Note: the PDK is modified. The flow below ran on IHP SG13G2 with a modified .lib file, in which the cells' delays, pin capacitances and power were randomly rescaled. The results are therefore not those of the original IHP SG13G2. The other PDK files (.lef, .gds, wire RC) are unchanged.

File: config.mk
export PLATFORM = ihp-sg13g2
export DESIGN_NAME = date_digit_streamer
export DESIGN_NICKNAME = d
export VERILOG_FILES = /design/src/rtl/date_pkg.sv /design/src/rtl/date_digit_streamer_div10.sv /design/src/rtl/date_digit_streamer.sv
export SDC_FILE = /design/constraint.sdc
export NUM_CORES = 1
export LEC_CHECK = 0
export BUFFER_PORTS_ARGS = -buffer_cell sg13g2_buf_2
export CAP_MARGIN = 20
export CORE_MARGIN = 35
export CORE_UTILIZATION = 55
export DETAILED_ROUTE_END_ITERATION = 6
export LIB_FILES = /design/modified/sg13g2_stdcell_typ_1p20V_25C.lib
export PLACE_DENSITY = 0.77
export SYNTH_ARGS = -nofsm -noshare
export SYNTH_HDL_FRONTEND = slang
export SYNTH_HIERARCHICAL = 1
export SYNTH_SLANG_ARGS = --single-unit
File: constraint.sdc
create_clock -name clk -period 2.2 [get_ports clk]
set_input_delay 0.44 -clock clk [delete_from_list [all_inputs] [get_ports clk]]
set_output_delay 0.44 -clock clk [all_outputs]
set_load 0.02 [all_outputs]
File: src/rtl/date_pkg.sv
// Shared calendar definitions: FSM states, digit count, month lengths.
// Used by the date streamer and the calendar counter.
package date_pkg;

  typedef enum logic [1:0] {
    IDLE,
    CHECK,
    CONV,
    SEND
  } state_t;

  localparam int NUM_DIGITS = 6;
  localparam logic [2:0] LAST_IDX = 3'(NUM_DIGITS - 1);

  localparam logic [4:0] FEB = 5'd2;
  localparam logic [4:0] APR = 5'd4;
  localparam logic [4:0] JUN = 5'd6;
  localparam logic [4:0] SEP = 5'd9;
  localparam logic [4:0] NOV = 5'd11;
  localparam logic [4:0] DEC = 5'd12;

  localparam logic [6:0] YEAR_MAX = 7'd99;

  function automatic logic [4:0] days_in_month(
    input logic [4:0] month,
    input logic [6:0] year,
    input logic       leap_en
  );
    logic [4:0] d;
    d = 5'd31;
    if (month == APR || month == JUN ||
        month == SEP || month == NOV)
      d = 5'd30;
    else if (month == FEB)
      d = (leap_en && year[1:0] == 2'b00)
          ? 5'd29 : 5'd28;
    return d;
  endfunction

endpackage

File: src/rtl/date_digit_streamer_div10.sv
// Iterative divide-by-10: one subtract of 10 per cycle after start.
// done looks one step ahead so the final subtract overlaps the exit.
module div10_iter (
  input  logic       clk,
  input  logic       reset,
  input  logic       start,
  input  logic [6:0] value,
  output logic [3:0] tens,
  output logic [3:0] units,
  output logic       done
);

  logic [6:0] rem;
  logic [3:0] quo;

  always_ff @(posedge clk or negedge reset) begin
    if (!reset) begin
      rem <= 7'd0;
      quo <= 4'd0;
    end else if (start) begin
      rem <= value;
      quo <= 4'd0;
    end else if (rem >= 7'd10) begin
      rem <= rem - 7'd10;
      quo <= quo + 4'd1;
    end
  end

  assign done  = (rem < 7'd20);
  assign tens  = quo;
  assign units = rem[3:0];

endmodule

File: src/rtl/date_digit_streamer.sv
// Captures a binary date, validates it, converts to BCD
// and streams six digits over a valid/ready handshake.
module date_digit_streamer
  import date_pkg::*;
#(
  parameter bit LEAP_EN = 1'b0,
  parameter bit FMT     = 1'b0
) (
  input  logic       clk,
  input  logic       reset,
  input  logic [6:0] year,
  input  logic [4:0] month,
  input  logic [4:0] day,
  input  logic       date_valid,
  output logic       in_ready,
  output logic [3:0] digit,
  output logic [2:0] digit_idx,
  output logic       digit_valid,
  output logic       digit_last,
  input  logic       out_ready,
  output logic       date_err
);

  state_t state_q, state_d;

  logic [6:0] y_q;
  logic [4:0] m_q;
  logic [4:0] d_q;
  logic [2:0] idx_q;

  logic illegal;
  logic start;
  logic accept;
  logic last_beat;
  logic all_done;

  logic [3:0] yt, yu, mt, mu, dt, du;
  logic       y_done, m_done, d_done;
  logic [23:0] frame;
  logic [3:0]  pick;

  assign illegal = (y_q > YEAR_MAX) ||
                   (m_q == 5'd0) || (m_q > DEC) ||
                   (d_q == 5'd0) ||
                   (d_q > days_in_month(m_q, y_q, LEAP_EN));

  assign start     = (state_q == CHECK) && !illegal;
  assign all_done  = y_done && m_done && d_done;
  assign accept    = digit_valid && out_ready;
  assign last_beat = (idx_q == LAST_IDX);

  div10_iter u_div_y (
    .clk   (clk),
    .reset (reset),
    .start (start),
    .value (y_q),
    .tens  (yt),
    .units (yu),
    .done  (y_done)
  );

  div10_iter u_div_m (
    .clk   (clk),
    .reset (reset),
    .start (start),
    .value ({2'b00, m_q}),
    .tens  (mt),
    .units (mu),
    .done  (m_done)
  );

  div10_iter u_div_d (
    .clk   (clk),
    .reset (reset),
    .start (start),
    .value ({2'b00, d_q}),
    .tens  (dt),
    .units (du),
    .done  (d_done)
  );

  always_ff @(posedge clk or negedge reset) begin
    if (!reset) begin
      state_q <= IDLE;
    end else begin
      state_q <= state_d;
    end
  end

  always_ff @(posedge clk or negedge reset) begin
    if (!reset) begin
      y_q <= 7'd0;
      m_q <= 5'd0;
      d_q <= 5'd0;
    end else if (state_q == IDLE && date_valid) begin
      y_q <= year;
      m_q <= month;
      d_q <= day;
    end
  end

  always_ff @(posedge clk or negedge reset) begin
    if (!reset) begin
      idx_q <= 3'd0;
    end else if (accept) begin
      idx_q <= last_beat ? 3'd0 : idx_q + 3'd1;
    end
  end

  always_comb begin
    state_d = state_q;
    unique case (state_q)
      IDLE:  if (date_valid) state_d = CHECK;
      CHECK: state_d = illegal ? IDLE : CONV;
      CONV:  if (all_done) state_d = SEND;
      SEND:  if (accept && last_beat) state_d = IDLE;
      default: state_d = IDLE;
    endcase
  end

  // Frame is laid out tens-before-units, first digit in the top nibble.
  assign frame = FMT ? {yt, yu, mt, mu, dt, du}
                     : {dt, du, mt, mu, yt, yu};

  always_comb begin
    pick = 4'd0;
    case (idx_q)
      3'd0: pick = frame[23:20];
      3'd1: pick = frame[19:16];
      3'd2: pick = frame[15:12];
      3'd3: pick = frame[11:8];
      3'd4: pick = frame[7:4];
      3'd5: pick = frame[3:0];
      default: pick = 4'd0;
    endcase
  end

  assign in_ready    = (state_q == IDLE);
  assign digit_valid = (state_q == SEND);
  assign digit_last  = digit_valid && last_beat;
  assign digit       = digit_valid ? pick : 4'd0;
  assign digit_idx   = idx_q;
  assign date_err    = (state_q == CHECK) && illegal;

endmodule
File: ihp-sg13g2_excerpts/config.mk
# From ihp-sg13g2/config.mk (excerpt)
# A value set with ?= is a default, which the design's own settings replace.
export DONT_USE_CELLS += \
sg13g2_lgcp_1 \
sg13g2_sighold \
sg13g2_slgcp_1 \
sg13g2_dfrbp_2
export IO_PLACER_V ?= Metal2
export IO_PLACER_H ?= Metal3
export CORE_MARGIN ?= 17.5
export PLACE_DENSITY ?= 0.65
export MIN_ROUTING_LAYER    ?= Metal2
export MAX_ROUTING_LAYER    ?= Metal5
File: ihp-sg13g2_excerpts/tech.lef
# From ihp-sg13g2/lef/sg13g2_tech.lef (excerpt)
LAYER Metal2
  TYPE ROUTING ;
  DIRECTION VERTICAL ;
  PITCH 0.48 ;
  WIDTH 0.20 ;
END Metal2
LAYER Metal3
  TYPE ROUTING ;
  DIRECTION HORIZONTAL ;
  PITCH 0.42 ;
  WIDTH 0.20 ;
END Metal3
LAYER Metal4
  TYPE ROUTING ;
  DIRECTION VERTICAL ;
  PITCH 0.48 ;
  WIDTH 0.20 ;
END Metal4
LAYER Metal5
  TYPE ROUTING ;
  DIRECTION HORIZONTAL ;
  PITCH 0.42 ;
  WIDTH 0.20 ;
END Metal5
# From ihp-sg13g2/lef/sg13g2_stdcell.lef (excerpt)
SITE CoreSite
  CLASS CORE ;
  SIZE 0.48 BY 3.78 ;
END CoreSite
File: ihp-sg13g2_excerpts/setRC.tcl
# From ihp-sg13g2/setRC.tcl (excerpt)
# Resistance in kohm and capacitance in pF, per um of wire. Final timing uses extracted values instead.
set_layer_rc -layer Metal2 -resistance 2.53519E-03 -capacitance 1.69121E-04
set_layer_rc -layer Metal3 -resistance 1.54329E-03 -capacitance 1.82832E-04
set_layer_rc -layer Metal4 -resistance 6.31424E-04 -capacitance 1.66454E-04
set_layer_rc -layer Metal5 -resistance 6.84051E-04 -capacitance 8.57431E-05
set_wire_rc -signal -resistance 2.07259E-03 -capacitance 1.73072E-04
set_wire_rc -clock -resistance 2.48603E-03 -capacitance 1.44812E-04
File: ihp-sg13g2_excerpts/modified/cells.lib
/* Modified .lib (not the original IHP SG13G2 values) */
/* Excerpt of the modified library that the flow read. Cells: for some kinds of gate, the type with
   the most instances after synthesis (run 1). Some cells of the worst setup path after layout (run
   1) are included. Delay tables are given for some arcs of that path, cut to the rows and columns
   near its slews and loads. Of an arc's conditions, only those that set its delay on the path are
   kept. The other tables are samples, cut to their first index points. Everything else is left out.
   */
/* /design/modified/sg13g2_stdcell_typ_1p20V_25C.lib (modified) */
library (sg13g2_stdcell_typ_1p20V_25C) {
  delay_model : table_lookup;
  capacitive_load_unit (1,pf);
  leakage_power_unit : "1pW";
  time_unit : "1ns";
  voltage_unit : "1V";
  nom_voltage : 1.2;
  power_lut_template (POWER_7x7ds1) {
    variable_1 : input_transition_time;
    variable_2 : total_output_net_capacitance;
  }
  lu_table_template (TIMING_DELAY_7x7ds1) {
    variable_1 : input_net_transition;
    variable_2 : total_output_net_capacitance;
  }
  power_lut_template (passive_POWER_7x1ds1) {
    variable_1 : input_transition_time;
  }
  cell (sg13g2_a21oi_1) {
    area : 9.072;
    cell_leakage_power : 42.3565;
    pin (Y) {
      direction : "output";
      function : "!((A1*A2)+B1)";
    }
    pin (A1) {
      direction : "input";
      capacitance : 0.00346601;
    }
    pin (A2) {
      direction : "input";
      capacitance : 0.00350691;
    }
    pin (B1) {
      direction : "input";
      capacitance : 0.00331003;
    }
  }
  cell (sg13g2_a221oi_1) {
    area : 14.5152;
    pin (Y) {
      direction : "output";
      function : "!((A1*A2)+(B1*B2)+C1)";
      timing () {
        related_pin : "A2";
        timing_sense : negative_unate;
        timing_type : combinational;
        when : "(A1 * B1 * !B2 * !C1)";
        cell_rise (TIMING_DELAY_7x7ds1) {
          index_1 ("0.0186, 0.0966, 0.174");
          index_2 ("0.001, 0.0234, 0.039");
          values ( \
            "0.0877795, 0.235526, 0.337077", \
            "0.110177, 0.258854, 0.360558", \
            "0.125393, 0.276184, 0.37805" \
          );
        }
      }
    }
    pin (A1) {
      direction : "input";
      capacitance : 0.00341153;
    }
    pin (A2) {
      direction : "input";
      capacitance : 0.00345284;
    }
    pin (B1) {
      direction : "input";
      capacitance : 0.00336321;
    }
    pin (B2) {
      direction : "input";
      capacitance : 0.00347368;
    }
    pin (C1) {
      direction : "input";
      capacitance : 0.00328429;
    }
  }
  cell (sg13g2_and2_1) {
    area : 9.072;
    cell_leakage_power : 50.9157;
    pin (X) {
      direction : "output";
      function : "(A*B)";
      timing () {
        related_pin : "A";
        timing_sense : positive_unate;
        timing_type : combinational;
        cell_rise (TIMING_DELAY_7x7ds1) {
          index_1 ("0.0186, 0.0966");
          index_2 ("0.001, 0.0234, 0.039");
          values ( \
            "0.0669605, 0.136433, 0.180573", \
            "0.0994721, 0.169927, 0.213991" \
          );
        }
      }
    }
    pin (A) {
      direction : "input";
      capacitance : 0.00261884;
    }
    pin (B) {
      direction : "input";
      capacitance : 0.0026122;
    }
  }
  cell (sg13g2_buf_1) {
    area : 7.2576;
    cell_leakage_power : 46.3331;
    pin (X) {
      direction : "output";
      function : "A";
      timing () {
        related_pin : "A";
        timing_sense : positive_unate;
        timing_type : combinational;
        cell_rise (TIMING_DELAY_7x7ds1) {
          index_1 ("0.0186, 0.0966, 0.174, 0.3294");
          index_2 ("0.0234, 0.039, 0.0648");
          values ( \
            "0.0876394, 0.120757, 0.175422", \
            "0.113413, 0.146585, 0.201164", \
            "0.129792, 0.162901, 0.217572", \
            "0.154055, 0.187101, 0.241526" \
          );
        }
      }
    }
    pin (A) {
      direction : "input";
      capacitance : 0.00224076;
    }
  }
  cell (sg13g2_dfrbpq_1) {
    area : 48.9888;
    cell_leakage_power : 347.151;
    pin (Q) {
      direction : "output";
      function : "IQ";
      timing () {
        related_pin : "CLK";
        timing_sense : non_unate;
        timing_type : rising_edge;
        cell_rise (TIMING_DELAY_7x7ds1) {
          index_1 ("0.0186, 0.0966");
          index_2 ("0.001, 0.0234, 0.039");
          values ( \
            "0.189138, 0.268083, 0.320495", \
            "0.234598, 0.314239, 0.366792" \
          );
        }
      }
    }
    pin (CLK) {
      direction : "input";
      capacitance : 0.00335131;
      internal_power () {
        rise_power (passive_POWER_7x1ds1) {
          index_1 ("0.0186, 0.0966, 0.174");
          values ( \
            "0.0214308, 0.0206814, 0.0207326" \
          );
        }
      }
    }
    pin (D) {
      direction : "input";
      capacitance : 0.00171774;
    }
    pin (RESET_B) {
      direction : "input";
      capacitance : 0.00615486;
    }
    ff (IQ,IQN) {
      clear : "RESET_B'";
      clocked_on : "CLK";
      next_state : "D";
    }
  }
  cell (sg13g2_inv_1) {
    area : 5.4432;
    cell_leakage_power : 28.9815;
    pin (Y) {
      direction : "output";
      function : "!(A)";
      timing () {
        related_pin : "A";
        timing_sense : negative_unate;
        timing_type : combinational;
        cell_rise (TIMING_DELAY_7x7ds1) {
          index_1 ("0.0186, 0.0966");
          index_2 ("0.001, 0.0234");
          values ( \
            "0.0277623, 0.114611", \
            "0.0537751, 0.171962" \
          );
        }
      }
    }
    pin (A) {
      direction : "input";
      capacitance : 0.00246601;
    }
  }
  cell (sg13g2_mux2_1) {
    area : 18.144;
    cell_leakage_power : 100.999;
    pin (X) {
      direction : "output";
      function : "(!S*A0)+(S*A1)";
      timing () {
        related_pin : "A0";
        timing_sense : positive_unate;
        timing_type : combinational;
        cell_rise (TIMING_DELAY_7x7ds1) {
          index_1 ("0.0186, 0.0966");
          index_2 ("0.001, 0.0234");
          values ( \
            "0.0987584, 0.187037", \
            "0.143152, 0.231846" \
          );
        }
      }
      internal_power () {
        related_pin : "S";
        rise_power (POWER_7x7ds1) {
          index_1 ("0.0186, 0.0966, 0.174");
          index_2 ("0.001, 0.0234");
          values ( \
            "0.0153397, 0.015983", \
            "0.0151854, 0.015796", \
            "0.0151326, 0.0156236" \
          );
        }
      }
    }
    pin (A0) {
      direction : "input";
      capacitance : 0.00241908;
    }
    pin (A1) {
      direction : "input";
      capacitance : 0.00250961;
    }
    pin (S) {
      direction : "input";
      capacitance : 0.00439377;
    }
  }
  cell (sg13g2_nand2_1) {
    area : 7.2576;
    cell_leakage_power : 36.5605;
    pin (Y) {
      direction : "output";
      function : "!(A*B)";
    }
    pin (A) {
      direction : "input";
      capacitance : 0.00251076;
    }
    pin (B) {
      direction : "input";
      capacitance : 0.00259096;
    }
  }
  cell (sg13g2_nand2b_1) {
    area : 9.072;
    pin (Y) {
      direction : "output";
      function : "!(!A_N*B)";
      timing () {
        related_pin : "A_N";
        timing_sense : positive_unate;
        timing_type : combinational;
        cell_rise (TIMING_DELAY_7x7ds1) {
          index_1 ("0.0966, 0.174");
          index_2 ("0.001, 0.0234");
          values ( \
            "0.106801, 0.189356", \
            "0.133094, 0.216404" \
          );
        }
      }
    }
    pin (A_N) {
      direction : "input";
      capacitance : 0.0019507;
    }
    pin (B) {
      direction : "input";
      capacitance : 0.00263207;
    }
  }
  cell (sg13g2_nor2_1) {
    area : 7.2576;
    cell_leakage_power : 58.8757;
    pin (Y) {
      direction : "output";
      function : "!(A+B)";
      internal_power () {
        related_pin : "B";
        rise_power (POWER_7x7ds1) {
          index_1 ("0.0186, 0.0966, 0.174");
          index_2 ("0.001, 0.0234");
          values ( \
            "0.00289849, 0.00344062", \
            "0.00279025, 0.00311195", \
            "0.0029902, 0.00308325" \
          );
        }
      }
    }
    pin (A) {
      direction : "input";
      capacitance : 0.00316231;
    }
    pin (B) {
      direction : "input";
      capacitance : 0.00303582;
    }
  }
  cell (sg13g2_nor4_1) {
    area : 10.8864;
    pin (Y) {
      direction : "output";
      function : "!(A+B+C+D)";
      timing () {
        related_pin : "A";
        timing_sense : negative_unate;
        timing_type : combinational;
        cell_fall (TIMING_DELAY_7x7ds1) {
          index_1 ("0.0186, 0.0966, 0.174, 0.3294");
          index_2 ("0.001, 0.0234");
          values ( \
            "0.0338944, 0.0968205", \
            "0.0735631, 0.15187", \
            "0.0981401, 0.195133", \
            "0.13246, 0.261635" \
          );
        }
      }
    }
    pin (A) {
      direction : "input";
      capacitance : 0.00310622;
    }
    pin (B) {
      direction : "input";
      capacitance : 0.00312312;
    }
    pin (C) {
      direction : "input";
      capacitance : 0.00309122;
    }
    pin (D) {
      direction : "input";
      capacitance : 0.00294589;
    }
  }
  cell (sg13g2_o21ai_1) {
    area : 9.072;
    cell_leakage_power : 49.3896;
    pin (Y) {
      direction : "output";
      function : "!((A1+A2)*B1)";
      timing () {
        related_pin : "A2";
        timing_sense : negative_unate;
        timing_type : combinational;
        cell_fall (TIMING_DELAY_7x7ds1) {
          index_1 ("0.0186, 0.0966");
          index_2 ("0.001, 0.0234, 0.039");
          values ( \
            "0.0373563, 0.126989, 0.187967", \
            "0.0594373, 0.160304, 0.222069" \
          );
        }
      }
    }
    pin (A1) {
      direction : "input";
      capacitance : 0.0028321;
    }
    pin (A2) {
      direction : "input";
      capacitance : 0.0028061;
    }
    pin (B1) {
      direction : "input";
      capacitance : 0.00269609;
    }
  }
  cell (sg13g2_or2_1) {
    area : 9.072;
    cell_leakage_power : 70.0859;
    pin (X) {
      direction : "output";
      function : "(A+B)";
      timing () {
        related_pin : "A";
        timing_sense : positive_unate;
        timing_type : combinational;
        cell_rise (TIMING_DELAY_7x7ds1) {
          index_1 ("0.0186, 0.0966, 0.174");
          index_2 ("0.001, 0.0234, 0.039");
          values ( \
            "0.05073, 0.110107, 0.149197", \
            "0.0841774, 0.144025, 0.183163", \
            "0.105747, 0.166378, 0.205478" \
          );
        }
      }
    }
    pin (A) {
      direction : "input";
      capacitance : 0.00222187;
    }
    pin (B) {
      direction : "input";
      capacitance : 0.00206741;
    }
  }
  cell (sg13g2_tielo) {
    area : 7.2576;
    cell_leakage_power : 22.5607;
    pin (L_LO) {
      direction : "output";
      function : "0";
    }
  }
  cell (sg13g2_xnor2_1) {
    area : 14.5152;
    cell_leakage_power : 140.232;
    pin (Y) {
      direction : "output";
      function : "!(A^B)";
      timing () {
        related_pin : "A";
        timing_sense : non_unate;
        timing_type : combinational;
        cell_rise (TIMING_DELAY_7x7ds1) {
          index_1 ("0.0186, 0.0966");
          index_2 ("0.001, 0.0234");
          values ( \
            "0.0511323, 0.17523", \
            "0.0770215, 0.205468" \
          );
        }
      }
    }
    pin (A) {
      direction : "input";
      capacitance : 0.00466609;
    }
    pin (B) {
      direction : "input";
      capacitance : 0.0042233;
    }
  }
}
(results with the modified .lib)
After elaboration in Yosys (flattened, before gate mapping). Index checks and enable logic that the tools add are counted.

Flip-flop bits (word level): 55. Input port bits: 21. Output and inout bits: 11.

Add/subtract/negate cells: 7. Magnitude comparators: 9. Equal/unequal tests: 16. Mux-type cells: 22. Reduce and logical (&&, ||, !) cells: 24.

Operators by type and width (count): $mux 7 (6); $mux 4 (7); $pmux 4 s6 (1); $ge 7x4->1 const B (3); $lt 7x5->1 const B (3); $sub 7x4->7 const B (3); $add 4x1->4 const B (3); $eq 5x3->1 const B (2); $eq 5x4->1 const B (2); $logic_not 5->1 (2); $mux 2 (5); $logic_and 1x1->1 (8); $pmux 2 s4 (1); $gt 7x7->1 const B (1); $logic_or 1x1->1 (7); $eq 3x2->1 const B (2); $eq 3x3->1 const B (2); $reduce_bool 2->1 (3); $eq 5x2->1 const B (1); $gt 5x4->1 const B (1); $gt 5x5->1 (1); $mux 5 (1); $eq 2x2->1 const B (2); $ne 2x2->1 const B (2); 9 further kinds (9).

Longest topological paths before layout. Gate-level depths: netlist (run 1).

Depth after elaboration: 10. Mapped depth: 7.

Cells and area by module. Netlist (run 1), hierarchy kept.

By module, submodules not included: div10_iter (times used 3, cells each 64, area each 1050.5 um^2); date_digit_streamer (times used 1, cells each 123, area each 2302.3 um^2).

Worst setup path after synthesis (run 1). Ideal clock, no wire load.

Path type: register -> register. Start point: register d_q[1]. End point: register u_div_d.rem[0]. Data arrival time: 1396 ps. Data required time: 2045 ps. Path slack: 649 ps. Stages on the path, launching flop included: 6. Period minus slack after synthesis: 1551 ps. Cell sequence: dfrbpq_1 nor4_1 a221oi_1 nand3_1 nor2_1 mux2_1.

Word-level cells in the longest chain between the ends: 6. Elaborated cells between the ends (all ways): 8.

RTL lines: from (decl) (line date_digit_streamer.sv:28) `logic [4:0] d_q;`; from (signal assigned) (line date_digit_streamer.sv:98) `d_q <= day;`; branches (longest 2 deep; another with $gt 5x5->1); $logic_or 1x1->1 * (line date_digit_streamer.sv:44) `(d_q == 5'd0) ||`; $logic_not 1->1 * (line date_digit_streamer.sv:47) `assign start = (state_q == CHECK) && !illegal;`; $logic_and 1x1->1 * (line date_digit_streamer.sv:47); named net start (line date_digit_streamer.sv:32) `logic start;`; $mux 7 / $reduce_bool 2->1 (equally long branches); to (signal assigned) (line date_digit_streamer_div10.sv:21) `rem <= value;`; to (signal assigned) (line date_digit_streamer_div10.sv:24) `rem <= rem - 7'd10;`; to (decl) (line date_digit_streamer_div10.sv:13) `logic [6:0] rem;`.

Mark *: on every way through the listed nets, which the timed path passes. A chain may end at the register's enable or synchronous reset.

Worst setup path in the final report (run 1).
Start point: register d_q[1]. End point: register u_div_y.rem[6].

Word-level cells in the longest chain between the ends: 6. Elaborated cells between the ends (all ways): 8.

RTL lines (line): branches (longest 2 deep; another with $gt 5x5->1); $logic_or 1x1->1 * (date_digit_streamer.sv:44); $logic_not 1->1 * (date_digit_streamer.sv:47); $logic_and 1x1->1 * (date_digit_streamer.sv:47); named net start (date_digit_streamer.sv:32); $mux 7 / $reduce_bool 2->1 (equally long branches); to (signal assigned) (date_digit_streamer_div10.sv:21); to (signal assigned) (date_digit_streamer_div10.sv:24); to (decl) (date_digit_streamer_div10.sv:13).

Marked as above.

Use of the excerpt's cells after synthesis (run 1).
Cells by type: dfrbpq_1 (count 55, total area 2694.4 um^2); mux2_1 (count 33, total area 598.8 um^2); nor2_1 (count 33, total area 239.5 um^2); o21ai_1 (count 21, total area 190.5 um^2); a21oi_1 (count 18, total area 163.3 um^2); buf_1 (count 17, total area 123.4 um^2); inv_1 (count 16, total area 87.1 um^2); xnor2_1 (count 13, total area 188.7 um^2); nand2_1 (count 13, total area 94.3 um^2); and2_1 (count 8, total area 72.6 um^2); nand2b_1 (count 7, total area 63.5 um^2); a221oi_1 (count 4, total area 58.1 um^2); or2_1 (count 3, total area 27.2 um^2); nor4_1 (count 2, total area 21.8 um^2); tielo (count 1, total area 7.3 um^2); types not in the excerpt (17) (count 71, total area 823.4 um^2); total (count 315, total area 5453.7 um^2).

Worst setup path after layout (run 1), arc by arc. Loads are pin plus wire capacitance. Wire resistance can move a delay away from a plain table lookup.

Path type: register -> register. Launch clock arrival: 0.1731 ns.

Arcs: dfrbpq_1 (timing arc CLK->Q, transitions rise->rise, input wire delay 0.0000 ns, slew at the input 0.0409 ns, load capacitance 0.0236 pF, arc delay 0.2818 ns, output arrival 0.4549 ns); nor4_1 (timing arc A->Y, transitions rise->fall, input wire delay 0.0001 ns, slew at the input 0.1230 ns, load capacitance 0.0067 pF, arc delay 0.1036 ns, output arrival 0.5586 ns); a221oi_1 (timing arc A2->Y, transitions fall->rise, input wire delay 0.0001 ns, slew at the input 0.0682 ns, load capacitance 0.0094 pF, arc delay 0.1576 ns, output arrival 0.7163 ns); nand3_1 (timing arc A->Y, transitions rise->fall, input wire delay 0.0001 ns, slew at the input 0.1329 ns, load capacitance 0.0070 pF, arc delay 0.1490 ns, output arrival 0.8654 ns); nor2_1 (timing arc B->Y, transitions fall->rise, input wire delay 0.0000 ns, slew at the input 0.1237 ns, load capacitance 0.0320 pF, arc delay 0.3039 ns, output arrival 1.1694 ns); buf_1 (timing arc A->X, transitions rise->rise, input wire delay 0.0002 ns, slew at the input 0.3177 ns, load capacitance 0.0335 pF, arc delay 0.1734 ns, output arrival 1.3431 ns); buf_1 (timing arc A->X, transitions rise->rise, input wire delay 0.0005 ns, slew at the input 0.1091 ns, load capacitance 0.0310 pF, arc delay 0.1321 ns, output arrival 1.4756 ns); nand2b_1 (timing arc A_N->Y, transitions rise->rise, input wire delay 0.0004 ns, slew at the input 0.1007 ns, load capacitance 0.0038 pF, arc delay 0.1184 ns, output arrival 1.5945 ns); o21ai_1 (timing arc A2->Y, transitions rise->fall, input wire delay 0.0000 ns, slew at the input 0.0532 ns, load capacitance 0.0027 pF, arc delay 0.0542 ns, output arrival 1.6487 ns).

Data arrival time: 1.6487 ns. Data required time: 2.2340 ns. Path slack: 0.5853 ns.

(results with the modified .lib)
==> impl_metrics.tcl, run 1 <==
set metrics [dict create \
    holdBufCountCts 0 \
    r2r_cells 8 \
    p_per_area_nw_per_um2 1111 \
    p_leak_uw 0.1090 \
    multi_input_area_um2 2448 \
    core.rowCount 25 \
    timing.rr.start "d_q[1]" \
    synth_area_um2 5454 \
    drv_fanout 0 \
    hold_class "reg2reg" \
    fin_cells 357 \
    drt-pass1-iter-count 4 \
    timing.fmax_mhz 619.3 \
    fp.coreArea_um2 9390 \
    num_io_pins 32 \
    clock_tree.htree_level_count 3 \
    vias_per_cell 6.370 \
    synth-seq-cells 55 \
    cts_setup_buffers 0 \
    post-route-cell-area_um2 5855 \
    avgRoutedWirePerCell_um 26.84 \
    layout-drive-gt1-share 0.1485 \
    grt_pass1_wl_um 15040 \
    cpLargestDelayFamily "simple AND/OR/NAND/NOR gates" \
    synth_top_area_share 0.4940 \
    cts.sinks 55 \
    start_util 0.5809 \
    seqCellArea_um2 2694 \
    start_kind "register" \
    post_cts_resized 0 \
    netlist_instances 315 \
    finalCritPeriodShare 0.7339 \
    final_cell_mix "dfrbpq_1, nor2_1, mux2_1" \
    worstHoldStart "y_q[1]" \
    cpMostUsedCell "buf_1" \
    report.final.hold_viol_count 0 \
    grt_pass1_vias 2271 \
    grtUsagemetal3 0.07663 \
    clock_skew_ns 0.003208 \
    die_w_um 169.6 \
    grtUsagemetal2 0.1080 \
    track_usage 0.04587 \
    setup_violations 0 \
    path_class "reg2reg" \
    maxSlewHeadroom 0.8538 \
    syn_avg_cell_area_um2 17.31 \
    clk_pin_slew_ns 0.04 \
    rsz0062_at_grt "no" \
    nWellTaps 0 \
    port_buffers 31 \
    vdd_drop_max_mv 7.016 \
    hold_depth 2 \
    synth_ff_type "dfrbpq_1" \
    drtAntennaViolNets 0 \
    clock_path_buffers 2 \
    dp_cells 347 \
    placed_cell_area_um2 5710 \
    cp_max_fo 8 \
    critPathCaptureType "register" \
    antenna_cells 0 \
    layout_commonest_cell "dfrbpq_1" \
    yosysSeqAreaShare 0.4940 \
    maxCapViolations 0 \
    grt_max_degree 9 \
    totalWireLength_um 9583 \
    synthTopCellsByArea "dfrbpq_1, mux2_1, nor2_1, o21ai_1, xnor2_1" \
    hpwl_um 7555 \
    cts_tree "done" \
    nFillCells 494 \
    grt.overflow.total 0 \
    die-area_um2 28760 \
    routabilityCongestion 0.5097 \
    period_needed_ns 1.615 \
    drt_iter0_drc 118 \
    vias 2274 \
    clkLatencyLatePin_ns 0.17 \
    synth_top_area_cell "dfrbpq_1" \
    critPathBufInv 2 \
    worst-path-stages 8 \
    holdPathEnd "u_div_y/rem[1]" \
    cp_slowest_cell "nor2_1" \
    die_h_um 169.6 \
    grt_busiest_layer "Metal2" \
    cts_buffers 9 \
    synth.distinct_cells 32 \
    reg2reg_slack_ns 0.59 \
    hold-worst-slack_ns 0.3536 \
    slowest_delay_ns 0.30 \
    arrival_ns 1.65 \
    setup-tns-final_ns 0 \
    grt_util_metal4 0.002142 \
    r2r-end "u_div_y/rem[6]" \
    yosys_warnings 6 \
    cts-root-buf "buf_4" \
    cp_data_required_time_ns 2.23 \
    maxSlewViolCount 0 \
    crit_chain "nor4_1 > a221oi_1 > nand3_1 > nor2_1 > buf_1 > buf_1 > nand2b_1 > o21ai_1" \
    tightest_slew_ns 0.3666 \
    outcome "complete, no violations" \
    synthToLayoutAreaGrowth_pct 7.352 \
    drc 0 \
    fin_nets 379 \
    antenna_found_initial 0 \
]
layer usage:
metal | wire (um) | up-vias
Metal3 | 4492 | 27
Metal5 | 0 | -
Metal4 | 232 | 0
Metal1 | - | 1199
Metal2 | 4858 | 1048
how the worst max path moves through the flow:
stage                     endpoint          from
finish              u_div_y/rem[6]        d_q[1]
global route        u_div_y/rem[6]        d_q[1]
CTS                       digit[1]  digit_idx[1]
detailed placement  u_div_y/rem[6]        d_q[1]
global placement    u_div_d/rem[4]        d_q[1]
floorplan           u_div_d/rem[0]        d_q[1]
through the flow:
stage | setup WS [ns] | power [uW] | utilization
after floorplan | 0.6491 | 5717 | -
after global placement | 0.6949 | 6023 | 0.6081
after detailed placement | 0.6094 | 6080 | 0.6081
after CTS | 0.5743 | 6524 | 0.6236
after global routing | 0.4607 | 6749 | 0.6236
final | 0.5853 | 6504 | 0.6236
cells by family (layout without fill, tap and decap cells):
kind of cell           count (synthesis)  after routing  synth area share
buffers and inverters                 41             80           0.05589
flip-flops                            55             55            0.4940
AND/OR/NAND/NOR                      109            109            0.1770
AO/OA/AOI/OAI                         59             59            0.1094
other                                  1              4          0.001331
XOR/XNOR                              13             13           0.03460
multiplexers                          37             37            0.1278
where the power goes:
part           switching [uW]  total, uW  internal (uW)
Combinational             718       1820           1100
Clock                     227        453            226
Sequential                316       4240           3920
Total                    1260       6500           5240
worst reg2reg max path: stages, from the launching register on:
cell and delay, ns:
dfrbpq_1 0.28, nor4_1 0.10, a221oi_1 0.16, nand3_1 0.15, nor2_1 0.30, buf_1 0.17, buf_1 0.13, nand2b_1 0.12
o21ai_1 0.05
cells in the mapped netlist, drive strengths merged, types with 10 or more instances:
library cell  instances
o21ai                21
nor2b                13
nor2                 33
nor3                 10
nand2                17
xnor2                13
buf                  24
inv                  17
dfrbpq               55
a21oi                18
mux2                 36
a22oi                10
layout make-up:
| cell class | count | share of cell area |
|---|---|---|
| timing repair buffer | 53 | 0.07530 |
| clock buffer | 10 | 0.02479 |
| inverter | 17 | 0.01673 |
| tie | 4 | 0.004958 |
| sequential | 55 | 0.4602 |
| multi-input combinational | 218 | 0.4180 |
flip-flops by register name (all words and copies together) (netlist names):
name	flops
y_q	7
u_div_m/tens	4
u_div_y/rem	7
u_div_m/rem	7
digit_idx	3
m_q	5
d_q	5
u_div_d/tens	4
state_q	2
u_div_d/rem	7
u_div_y/tens	4
Note: power is estimated with default switching activity, not from simulation.
==> run 2: changes to the inputs <==
==> constraint.sdc (replaced) <==
create_clock -name clk -period 1.5 [get_ports clk]
set_input_delay 0.3 -clock clk [delete_from_list [all_inputs] [get_ports clk]]
set_output_delay 0.3 -clock clk [all_outputs]
set_load 0.02 [all_outputs]
(results with the modified .lib)
==> run 2 against run 1 <==
  * Die area unchanged
  * Register-to-register slack got worse by 0.47 ns
  * Non-clock buffer count up 7
  * Combinational power up 48%
  * Setup slack worse by 0.47 ns
  * Critical path type unchanged
==> impl_metrics.tcl, run 2 (synthesis gave the netlist of run 1 again) <==
set metrics [dict create \
    avgRoutedWirePerCell_um 24.65 \
    drt_iter0_drc 81 \
    final_cell_mix "dfrbpq_1, buf_2, mux2_1" \
    cts.sinks 55 \
    fp.coreArea_um2 9390 \
    start_kind "register" \
    hpwl_um 7233 \
    track_usage 0.04221 \
    routabilityCongestion 0.5146 \
    antenna_found_initial 0 \
    clkLatencyLatePin_ns 0.17 \
    maxSlewHeadroom 0.8887 \
    hold-worst-slack_ns 0.3187 \
    arrival_ns 1.41 \
    drc 0 \
    p_leak_uw 0.1083 \
    die_h_um 169.6 \
    layout-drive-gt1-share 0.1758 \
    grt.overflow.total 0 \
    grt_pass1_vias 2193 \
    tightest_slew_ns 0.2791 \
    rsz0062_at_grt "no" \
    finalCritPeriodShare 0.9259 \
    vias_per_cell 6.022 \
    topRoutingLayerUsed "Metal5" \
    cts_tree "done" \
    holdBufCountCts 0 \
    fin_nets 386 \
    vias 2192 \
    clock_path_buffers 2 \
    start_util 0.5809 \
    die-area_um2 28760 \
    timing.fmax_mhz 720.0 \
    cts-root-buf "buf_4" \
    drt-pass1-iter-count 4 \
    cp_max_fo 8 \
    setup_violations 0 \
    drv_fanout 0 \
    core.rowCount 25 \
    maxSlewViolCount 0 \
    cts_buffers 9 \
    totalWireLength_um 8972 \
    synthToLayoutAreaGrowth_pct 8.916 \
    setup-tns-final_ns 0 \
    period_needed_ns 1.389 \
    critPathCaptureType "register" \
    grt_max_degree 9 \
    outcome "complete, no violations" \
    p_per_area_nw_per_um2 1609 \
    vdd_drop_max_mv 20.33 \
    maxCapViolations 0 \
    dr_wl_metal3_um 4322 \
    clock_skew_ns 0.005065 \
    utilization 0.6327 \
    report.final.hold_viol_count 0 \
    port_buffers 31 \
    layout_commonest_cell "dfrbpq_1" \
    num_io_pins 32 \
    grt_pass1_wl_um 14120 \
    clk_pin_slew_ns 0.04 \
    wl_metal2_um 4510 \
    metal4WireLength_um 133 \
    nWellTaps 0 \
    drtAntennaViolNets 0 \
    hold_class "in2reg" \
    die_w_um 169.6 \
    path_class "reg2reg" \
    clock_tree.htree_level_count 3 \
    antenna_cells 0 \
    cp_data_required_time_ns 1.52 \
]
run 2: changes by cell type in the layout (fill, tap and decap cells not counted):
cell / previous run / this run
buf_2: 31 / 38
buf_1: 22 / 21
buf_4: 10 / 11
nor2_1: 33 / 32
nor2_2: 0 / 1
nor2b_1: 12 / 11
nor2b_2: 1 / 2
nor3_1: 7 / 6
nor3_2: 3 / 4
run 2: final timing paths:
kind                           start         endpoint  slack (ns)  depth (start not counted)
setup / recovery              d_q[1]   u_div_d/rem[2]        0.11                          9
hold / removal             out_ready     digit_idx[0]        0.32                          3
setup reg to reg              d_q[1]   u_div_d/rem[2]        0.11                          9
hold reg to reg               y_q[1]   u_div_y/rem[1]        0.34                          2
max in group asynchronous      reset  u_div_m/tens[3]        0.76                          3
min in group asynchronous      reset           y_q[1]        0.37                          1
run 2: routing by layer:
metal	track usage	vias up
Metal5	0	-
Metal4	0	2
Metal1	-	1207
Metal2	0.09761	957
Metal3	0.07348	26
run 2: cell type report:
| class | count | area (um2) |
|---|---|---|
| clock buffer | 10 | 145.2 |
| fill | 474 | 3449 |
| inverter | 17 | 97.98 |
| multi-input combinational | 218 | 2462 |
| sequential | 55 | 2694 |
| tie | 4 | 29.03 |
| timing repair buffer | 60 | 511.7 |
run 2: critical path: stages (launching register included):
cell and delay [ns]:
dfrbpq_1 0.29, nor4_1 0.10, a221oi_1 0.15, nand3_1 0.18, nor2_2 0.11, buf_2 0.08
buf_2 0.08, buf_1 0.13, nor2_1 0.07, a22oi_1 0.05
run 2: timing repair:
item                                    in CTS  in global routing
endpoints found under the setup margin       0                  5
gates resized for setup                      0                  2
setup buffers                                0                  4
run 2: power breakdown:
| part | internal, uW | total, uW | switching (uW) |
|---|---|---|---|
| registers | 5750 | 6210 | 461 |
| clock network | 331 | 650 | 319 |
| logic | 1660 | 2700 | 1040 |
| total | 7740 | 9560 | 1820 |
run 2: through the flow:
step                power, uW  setup WS [ns]  cell area (um2)  std cells
finish                   9560         0.1112             5940        364
global placement         8861         0.1790             5752        350
global route             9931        0.02205             5940        364
CTS                      9558        0.08069             5897        360
floorplan                8381         0.1720             5479        318
detailed placement       8926         0.1011             5752        350
==> run 3: changes to the inputs <==
--- a/config.mk
+++ b/config.mk
@@ -7,11 +7,13 @@
 export LEC_CHECK = 0
 export BUFFER_PORTS_ARGS = -buffer_cell sg13g2_buf_2
 export CAP_MARGIN = 20
+export CORE_ASPECT_RATIO = 1.25
 export CORE_MARGIN = 35
 export CORE_UTILIZATION = 55
 export DETAILED_ROUTE_END_ITERATION = 6
 export LIB_FILES = /design/modified/sg13g2_stdcell_typ_1p20V_25C.lib
 export PLACE_DENSITY = 0.77
+export SLEW_MARGIN = 0
 export SYNTH_ARGS = -nofsm -noshare
 export SYNTH_HDL_FRONTEND = slang
 export SYNTH_HIERARCHICAL = 1
(results with the modified .lib)
==> run 3 against run 2 <==
  * Critical path depth stayed put
  * Global-route usage rose by 0.21 points
  * Flip-flop and latch count unchanged
  * Final area fell by 0.27%
  * Clock skew decreased by 0.00069 ns
  * Clock-buffer cell count unchanged
  * Critical endpoint unchanged
==> impl_metrics.tcl, run 3 (synthesis gave the netlist of run 1 again) <==
set metrics [dict create \
    cpLargestDelayFamily "simple AND/OR/NAND/NOR gates" \
    combPwrFrac 0.283 \
    dr_wl_metal3_um 4111 \
    switching_share 0.1936 \
    timing.fmax_mhz 703.0 \
    cp-startpoint "m_q[0]" \
    reg2reg_slack_ns 0.08 \
    hold_class "in2reg" \
    antenna_found_initial 0 \
    cellInternalPower_uw 7738 \
    p_clk_frac 0.068 \
    totalWireLength_um 9441 \
    die_h_um 181.3 \
    antenna_cells 0 \
    cts.sinks 55 \
    synthToLayoutAreaGrowth_pct 8.616 \
    utilization 0.6303 \
    holdBufCountCts 0 \
    port_buffers 31 \
    nWellTaps 0 \
    setup_violations 0 \
    cts_tree "done" \
    critPathCaptureType "register" \
    drv_fanout 0 \
    worst-path-stages 9 \
    drt-pass1-iter-count 4 \
    grt_max_degree 9 \
    critPathBufInv 3 \
    p_per_area_nw_per_um2 1620 \
    maxSlewHeadroom 0.8830 \
    cp_max_fo 8 \
    endpoint "u_div_d/rem[2]" \
    cts-root-buf "buf_4" \
    num_io_pins 32 \
    drt_iter0_drc 126 \
    clock_skew_ns 0.004378 \
    p_leak_uw 0.1077 \
    core.rowCount 28 \
    die-area_um2 28850 \
    cp_data_required_time_ns 1.52 \
    maxCapViolations 0 \
    timing.rr.start "m_q[0]" \
    routabilityCongestion 0.5134 \
    track_usage 0.04427 \
    fp.coreArea_um2 9399 \
    p_sw_uw 1858 \
    nFillCells 493 \
    cts_buffers 9 \
    rsz0062_at_grt "no" \
    outcome "complete, no violations" \
    seqCellArea_um2 2700 \
    setup-tns-final_ns 0 \
    finalCritPeriodShare 0.9483 \
    drc 0 \
    period_needed_ns 1.422 \
    grt.overflow.total 0 \
    start_kind "register" \
    slowest_delay_ns 0.27 \
    multi_input_area_um2 2459 \
    cpMostUsedCell "buf_1" \
    layout_commonest_cell "dfrbpq_1" \
    tightest_slew_ns 0.2934 \
    layout-drive-gt1-share 0.1736 \
    wl_metal2_um 4957 \
    clkLatencyLatePin_ns 0.17 \
    p_seq_frac 0.649 \
    r2r_cells 9 \
    grt_pass1_vias 2319 \
    hpwl_um 7557 \
    arrival_ns 1.44 \
    path_class "reg2reg" \
    clk_pin_slew_ns 0.04 \
    drtAntennaViolNets 0 \
    maxSlewViolCount 0 \
    report.final.hold_viol_count 0 \
    cp_slowest_cell "dfrbpq_1" \
    crit_chain "or2_1 > a221oi_1 > nand3_1 > buf_1 > nor2_2 > buf_2 > buf_1 > nor2_1 > a22oi_1" \
    r2r-end "u_div_d/rem[2]" \
    final_cell_mix "dfrbpq_1, buf_2, mux2_1" \
    vias 2295 \
    vias_per_cell 6.322 \
    vdd_drop_max_mv 12.06 \
    metal4WireLength_um 372 \
    grt_pass1_wl_um 14900 \
    start_util 0.5803 \
    die_w_um 159.1 \
    clock_path_buffers 2 \
    clock_tree.htree_level_count 3 \
    fin_nets 385 \
    avgRoutedWirePerCell_um 26.01 \
]
[run 3: worst min-delay path by stage]
| stage | slack, ns | start | end | cells after the start |
|---|---|---|---|---|
| floorplan | 0.32 | y_q[1] | u_div_y/rem[1] | 2 |
| global placement | 0.33 | y_q[1] | u_div_y/rem[1] | 2 |
| detailed placement | 0.35 | y_q[6] | u_div_y/rem[6] | 2 |
| CTS | 0.31 | out_ready | digit_idx[0] | 3 |
| global route | 0.31 | out_ready | digit_idx[0] | 3 |
| finish | 0.32 | out_ready | digit_idx[0] | 3 |
[run 3: final cells by class]
type | instances | share of cell area
Multi-Input combinational cell | 218 | 0.4150
Clock buffer | 10 | 0.02450
Timing Repair Buffer | 59 | 0.08331
Inverter | 17 | 0.01654
Sequential cell | 55 | 0.4557
Tie cell | 4 | 0.004900
[run 3: tightest hold or removal path: cells and delay by family]
kind	cells	cell delay, ns
buffers and inverters	1	0.05
and+or+nand+nor	1	0.05
xor gates and xnor gates	1	0.05
[run 3: metal layers]
metal,up-vias,GRT usage,part of all wire
Metal1,1208,-,-
Metal2,1025,0.1112,0.53
Metal3,62,0.07015,0.44
Metal4,0,0,0.039
Metal5,-,0,0
[run 3: per-stage QoR]
step	cells	hold slack, ns	setup WS (ns)	total power [uW]	instance area (um2)
after floorplan	318	0.3161	0.1720	8381	5479
after global placement	352	0.3339	0.1838	8862	5759
after detailed placement	352	0.3529	0.07576	8964	5759
after CTS	362	0.3108	0.05842	9608	5904
after global routing	363	0.3084	0.005154	9968	5924
final	363	0.3234	0.07762	9597	5924
[run 3: power by group through the flow]
stage	clock, uW	combinational [uW]	sequential, uW
2_1_floorplan	0	2270	6110
3_3_place_gp	0	2620	6240
3_5_place_dp	0	2700	6260
4_1_cts	674	2720	6220
5_1_grt	720	2950	6300
6_report	651	2720	6230
[run 3: what timing repair did]
| item | 4_1_cts | 5_1_grt |
|---|---|---|
| setup buffers | 0 | 1 |
| gates resized for setup | 0 | 4 |
| endpoints found under the setup margin | 0 | 11 |
